## config.mk

```make
export PLATFORM = asap7
export DESIGN_NAME = fifo_flag_ctrl_flat
export DESIGN_NICKNAME = d
export VERILOG_FILES = /design/src/rtl/fifo_flag_ctrl_if.sv /design/src/rtl/fifo_flag_ctrl.sv /design/src/flat_wrapper.sv
export SDC_FILE = /design/constraint.sdc
export NUM_CORES = 1
export LEC_CHECK = 0
export BUFFER_PORTS_ARGS = -buffer_cell BUFx2_ASAP7_75t_R
export CAP_MARGIN = 20
export CORE_MARGIN = 1
export CORE_UTILIZATION = 53
export CORNER = BC
export DETAILED_ROUTE_END_ITERATION = 7
export MAX_ROUTING_LAYER = M5
export PLACE_DENSITY = 0.83
export SLEW_MARGIN = 30
export SYNTH_ARGS = -nofsm -noshare
export SYNTH_HDL_FRONTEND = slang
export SYNTH_SLANG_ARGS = --single-unit
```

## constraint.sdc

```tcl
# times in ps, capacitances in fF
create_clock -name clk -period 300 [get_ports clk]
set_input_delay 0 -clock clk [delete_from_list [all_inputs] [get_ports clk]]
set_output_delay 0 -clock clk [all_outputs]
set_load 0.5 [all_outputs]
```

## src/rtl/fifo_flag_ctrl_if.sv

```systemverilog
// Request/pointer/status bundle between the FIFO flag controller and its users.
// The master side drives requests and pointers; the slave side (controller) returns grants and flags.
interface fifo_flag_ctrl_if #(
    parameter int unsigned ADDRESS_SIZE = 2
);
    localparam int unsigned PW = ADDRESS_SIZE + 1;

    logic          wr_req;
    logic          rd_req;
    logic          err_clr;
    logic [PW-1:0] w_ptr;
    logic [PW-1:0] r_ptr;
    logic          cw_en;
    logic          cr_en;
    logic          full;
    logic          empty;
    logic          almost_full;
    logic          almost_empty;
    logic [PW-1:0] count;
    logic          overflow;
    logic          underflow;
    logic          ptr_err;

    modport master (
        output wr_req, rd_req, err_clr, w_ptr, r_ptr,
        input  cw_en, cr_en, full, empty, almost_full, almost_empty,
               count, overflow, underflow, ptr_err
    );

    modport slave (
        input  wr_req, rd_req, err_clr, w_ptr, r_ptr,
        output cw_en, cr_en, full, empty, almost_full, almost_empty,
               count, overflow, underflow, ptr_err
    );
endinterface

```

## src/rtl/fifo_flag_ctrl.sv

```systemverilog
// FIFO control/status stage: grants counter enables from registered flags, tracks occupancy,
// and keeps sticky overflow/underflow/pointer-consistency errors.
module fifo_flag_ctrl #(
    parameter int unsigned MEMORY_DEPTH = 4,
    parameter int unsigned ADDRESS_SIZE = 2,
    parameter int unsigned AF_LEVEL     = 3,
    parameter int unsigned AE_LEVEL     = 1
) (
    input  logic                clk,
    input  logic                rst,
    fifo_flag_ctrl_if.slave     bus
);
    localparam int unsigned PW = ADDRESS_SIZE + 1;

    logic [PW-1:0] r_count;
    logic          r_full;
    logic          r_empty;
    logic          r_almost_full;
    logic          r_almost_empty;
    logic          r_overflow;
    logic          r_underflow;
    logic          r_ptr_err;

    logic          w_cw_en;
    logic          w_cr_en;
    logic [PW-1:0] w_count_next;
    logic [PW-1:0] w_ptr_diff;

    // Grants depend only on registered flags, so there is no rd_req -> cw_en path
    assign w_cw_en      = bus.wr_req & ~r_full;
    assign w_cr_en      = bus.rd_req & ~r_empty;
    assign w_count_next = r_count + PW'(w_cw_en) - PW'(w_cr_en);
    // Modulo subtraction stays correct across pointer MSB toggles
    assign w_ptr_diff   = bus.w_ptr - bus.r_ptr;

    always_ff @(posedge clk or posedge rst) begin
        if (rst) begin
            r_count        <= '0;
            r_full         <= 1'b0;
            r_empty        <= 1'b1;
            r_almost_full  <= 1'b0;
            r_almost_empty <= 1'b1;
            r_overflow     <= 1'b0;
            r_underflow    <= 1'b0;
            r_ptr_err      <= 1'b0;
        end else begin
            r_count        <= w_count_next;
            r_full         <= (w_count_next == PW'(MEMORY_DEPTH));
            r_empty        <= (w_count_next == '0);
            r_almost_full  <= (w_count_next >= PW'(AF_LEVEL));
            r_almost_empty <= (w_count_next <= PW'(AE_LEVEL));
            // Sticky errors: a set in the same cycle as err_clr takes priority
            r_overflow     <= (bus.wr_req & r_full)  | (r_overflow  & ~bus.err_clr);
            r_underflow    <= (bus.rd_req & r_empty) | (r_underflow & ~bus.err_clr);
            r_ptr_err      <= (w_ptr_diff != r_count) | (r_ptr_err & ~bus.err_clr);
        end
    end

    assign bus.cw_en        = w_cw_en;
    assign bus.cr_en        = w_cr_en;
    assign bus.count        = r_count;
    assign bus.full         = r_full;
    assign bus.empty        = r_empty;
    assign bus.almost_full  = r_almost_full;
    assign bus.almost_empty = r_almost_empty;
    assign bus.overflow     = r_overflow;
    assign bus.underflow    = r_underflow;
    assign bus.ptr_err      = r_ptr_err;
endmodule

```

## src/flat_wrapper.sv

```systemverilog
// flat-port wrapper written by rule: the top's interface ports become plain ports
module fifo_flag_ctrl_flat 
#(
    parameter int unsigned MEMORY_DEPTH = 4,
    parameter int unsigned ADDRESS_SIZE = 2,
    parameter int unsigned AF_LEVEL     = 3,
    parameter int unsigned AE_LEVEL     = 1
)
  (clk, rst, bus_wr_req, bus_rd_req, bus_err_clr, bus_w_ptr, bus_r_ptr, bus_cw_en, bus_cr_en, bus_full, bus_empty, bus_almost_full, bus_almost_empty, bus_count, bus_overflow, bus_underflow, bus_ptr_err);
  fifo_flag_ctrl_if #(.ADDRESS_SIZE(ADDRESS_SIZE)) bus_i ();
  input  logic clk;
  input  logic rst;
  input wire logic [$bits(bus_i.wr_req)-1:0] bus_wr_req;
  input wire logic [$bits(bus_i.rd_req)-1:0] bus_rd_req;
  input wire logic [$bits(bus_i.err_clr)-1:0] bus_err_clr;
  input wire logic [$bits(bus_i.w_ptr)-1:0] bus_w_ptr;
  input wire logic [$bits(bus_i.r_ptr)-1:0] bus_r_ptr;
  output wire logic [$bits(bus_i.cw_en)-1:0] bus_cw_en;
  output wire logic [$bits(bus_i.cr_en)-1:0] bus_cr_en;
  output wire logic [$bits(bus_i.full)-1:0] bus_full;
  output wire logic [$bits(bus_i.empty)-1:0] bus_empty;
  output wire logic [$bits(bus_i.almost_full)-1:0] bus_almost_full;
  output wire logic [$bits(bus_i.almost_empty)-1:0] bus_almost_empty;
  output wire logic [$bits(bus_i.count)-1:0] bus_count;
  output wire logic [$bits(bus_i.overflow)-1:0] bus_overflow;
  output wire logic [$bits(bus_i.underflow)-1:0] bus_underflow;
  output wire logic [$bits(bus_i.ptr_err)-1:0] bus_ptr_err;
  assign bus_i.wr_req = bus_wr_req;
  assign bus_i.rd_req = bus_rd_req;
  assign bus_i.err_clr = bus_err_clr;
  assign bus_i.w_ptr = bus_w_ptr;
  assign bus_i.r_ptr = bus_r_ptr;
  assign bus_cw_en = bus_i.cw_en;
  assign bus_cr_en = bus_i.cr_en;
  assign bus_full = bus_i.full;
  assign bus_empty = bus_i.empty;
  assign bus_almost_full = bus_i.almost_full;
  assign bus_almost_empty = bus_i.almost_empty;
  assign bus_count = bus_i.count;
  assign bus_overflow = bus_i.overflow;
  assign bus_underflow = bus_i.underflow;
  assign bus_ptr_err = bus_i.ptr_err;
  fifo_flag_ctrl #(.MEMORY_DEPTH(MEMORY_DEPTH), .ADDRESS_SIZE(ADDRESS_SIZE), .AF_LEVEL(AF_LEVEL), .AE_LEVEL(AE_LEVEL)) u_core (.clk(clk), .rst(rst), .bus(bus_i));
endmodule
```

==> summary.md <==
| Metric | Value |
|---|---|
| Outcome | `finished clean` |
| Crit path cell chain | `NAND2x2 -> INVx3 -> XNOR2x1 -> OR2x2 -> FAx1 -> INVx1 -> AND3x1` |
| Max VDD drop | `6480 uV` |
| Max frequency | `4360 MHz` |
| Setup WS post-layout | `70.8 ps` |
| Synth area leader | `DFFASRHQNx1` |
| Post-synthesis cell type count | `21` |
| N_diodes | `0` |
| Clk sinks | `10` |
| Post-layout utilization of the core | `82.0%` |
| Worst skew pair latency | `29 ps` |
| Area of the core | `15.1 sq um` |
| WHS | `6.64 ps` |
| Most frequent cells in the layout | `BUFx2 (34), INVx1 (16), DFFASRHQNx1 (10), TIEHIx1 (10), XNOR2x2 (7)` |
| H-tree depth | `1` |
| Vias per cell | `4.82` |
| Crit path DAT | `247 ps` |
| Synth Warn # | `1` |
| Hpwl dp | `124 microns` |
| Post-cts sizing count | `0` |
| Sw frac | `36.0%` |
| RSZ-0062 raised after global routing | `no` |
| Power, Total | `0.000332 W` |
| Initial core utilization | `57.4%` |
| Slew margin rel. | `75.2%` |
| Synthesized area | `8.68 sq um` |
| Storage element area | `3.79 sq um` |
| Switching pwr | `0.000119 W` |
| Crit path launch type | `register` |
| Commonest non-fill, non-tap cell in the layout | `BUFx2` |
| Ports | `23` |
| Max Cap Viol | `0` |
| Clk pwr share | `14.0%` |
| Pwr Density | `26800 nW/um^2` |
| Fin crit share | `76.4%` |
| Die Span Y | `6.05 microns` |
| Vias in the first global route | `656` |
| Crit path launch | `u_core.bus.full` |
| R2R Setup Slk | `71 ps` |
| # rows | `14` |
| Syn Area/Cell | `0.152 sq um` |
| Worst setup path category | `reg -> reg` |
| Power Internal | `0.000213 W` |
| NumNets Final | `114` |
| Clock transition at the registers of the reported paths | `15 ps` |
| Hold violation total from the final report | `0` |
| Dominant cells by area after synthesis | `DFFASRHQNx1 (44%), XNOR2x2 (13%), INVx1 (8.1%)` |
| Worst EP required | `318 ps` |
| Final setup viols | `0` |
| Antenna-violating nets left | `0` |
| Total CTS buffers | `3` |
| Die area | `36.5 sq um` |
| Vias post-DR | `617` |
| Share of cells above drive strength 1 | `52.0%` |
| CP max FO | `3` |
| Largest net degree at the start of global routing | `11` |
| Mapped Cells | `57` |
| Slowest CP cell | `FAx1` |
| Post-synthesis sequential element count | `10` |
| Critical path capture point type | `register` |
| Grt total ovfl | `0` |
| Yosys top cell area share | `43.7%` |
| Leakage | `6.49 nW` |
| Post-route DRC | `0` |
| Final Critical Period | `229 ps` |
| Worst hold path type | `in -> async` |
| WL final | `159 microns` |
| Setup WS pre-CTS | `73.2 ps` |
| DR pass1 iterations | `2` |
| Routed WL per cell | `1.24 microns` |
| Asr flop ratio synth | `100%` |
| Port bufs | `22` |
| Filler instances | `81` |
| Clock Tree Buf Depth | `2` |
| Skew final | `1.73 ps` |
| Worst-margin pin slew | `79.3 ps` |
| Seq/Total Area, Yosys | `43.7%` |
| Worst path max stage delay | `65 ps` |
| Fin. max-slew vios | `0` |
| GRT Total Usage | `8.05%` |
| Comb power frac | `56.9%` |
| Post-CTS setup buffer count | `0` |
| Routability cong. | `0.527` |
| Wire length of the first global-routing pass | `274 microns` |
| Multi-input logic area | `3.92 sq um` |
| R2r startpoint | `u_core.bus.full` |
| Die width | `6.05 microns` |
| TritonCTS clock tree | `done` |
| Aggregate negative setup slack | `0 ps` |
| Seq pwr share | `29.0%` |
| Initial DRC Count | `9` |
| Ys flop type | `DFFASRHQNx1` |
| Area grow syn2layout | `42.9%` |
| Root buffer cell | `BUFx2` |
-- what timing repair did --
item | 4_1_cts | 5_1_grt
endpoints found under the setup margin | 0 | 0
endpoints found under the hold margin | 13 | 0
hold buffers | 9 | 0
-- state kept, by name, summed over array words and instances (netlist names) --
register / cells
u_core.bus.count: 3
u_core.bus.overflow: 1
u_core.bus.ptr_err: 1
u_core.bus.underflow: 1
u_core.bus.almost_full: 1
u_core.bus.full: 1
u_core.bus.empty: 1
u_core.bus.almost_empty: 1
-- cells by family after synthesis --
group,count (synthesis),share of synthesized area [%]
buf+inv,18,10.6
simple gates,12,15.8
xor+xnor,10,18.8
flops,10,43.7
compound gates,4,5.88
fa+ha+maj,2,4.71
other cells,1,0.504
-- synthesized netlist by cell type, types with 2 or more instances --
library cell  number
FAx1               2
INVx1             16
AO22x1             2
AND2x2             2
XNOR2x2            7
XNOR2x1            2
AND2x4             2
DFFASRHQNx1       10
NOR2x1             2
-- metrics by stage --
stage | area (sq um) | cells
global placement | 11.3 | 115
global route | 12.4 | 128
CTS | 12.4 | 128
detailed placement | 11.3 | 115
floorplan | 9.07 | 66
finish | 12.4 | 128
-- layer usage --
metal | track usage [%] | wire (microns) | vias up
M2 | 9.58 | 46 | 329
M6 | - | 0 | 0
M7 | - | 0 | -
M4 | 2.03 | 12 | 22
M1 | - | - | 231
M3 | 14.1 | 85 | 35
M5 | 4.42 | 15 | 0
-- power by group through the flow --
stage | clock (W) | sequential (W) | combinational [W]
after detailed placement | 0 | 0.0000976 | 0.000184
final | 0.0000466 | 0.0000965 | 0.000189
after global routing | 0.0000484 | 0.0000978 | 0.000196
after floorplan | 0 | 0.0000904 | 0.000160
after global placement | 0 | 0.0000971 | 0.000181
after CTS | 0.0000465 | 0.0000964 | 0.000189
-- path summary, 6_finish.rpt --
check,to,cells after the start
hold reg to reg,u_core.bus.overflow,3
min in group clk,u_core.bus.ptr_err,4
hold / removal,u_core.bus.overflow,4
setup reg to reg,u_core.bus.full,7
max in group asynchronous,u_core.bus.empty,4
setup / recovery,u_core.bus.full,7
-- worst max-delay path: cells and delay by family, from the launching register on --
kind | cells | cell delay (ps)
adder cells (fa/ha/maj) | 1 | 65
AND/OR/NAND/NOR | 3 | 58
flip-flops | 1 | 50
buffers and inverters | 2 | 25
XOR/XNOR | 1 | 18
-- final cells by class --
| class | count | share of cell area [%] |
|---|---|---|
| Clock buffer | 4 | 3.18 |
| Inverter | 17 | 6.24 |
| Multi-Input combinational cell | 28 | 31.6 |
| Sequential cell | 10 | 30.6 |
| Tap cell | 28 | 6.59 |
| Tie cell | 10 | 3.53 |
| Timing Repair Buffer | 31 | 18.2 |
Power figures use the tool's default switching activity.
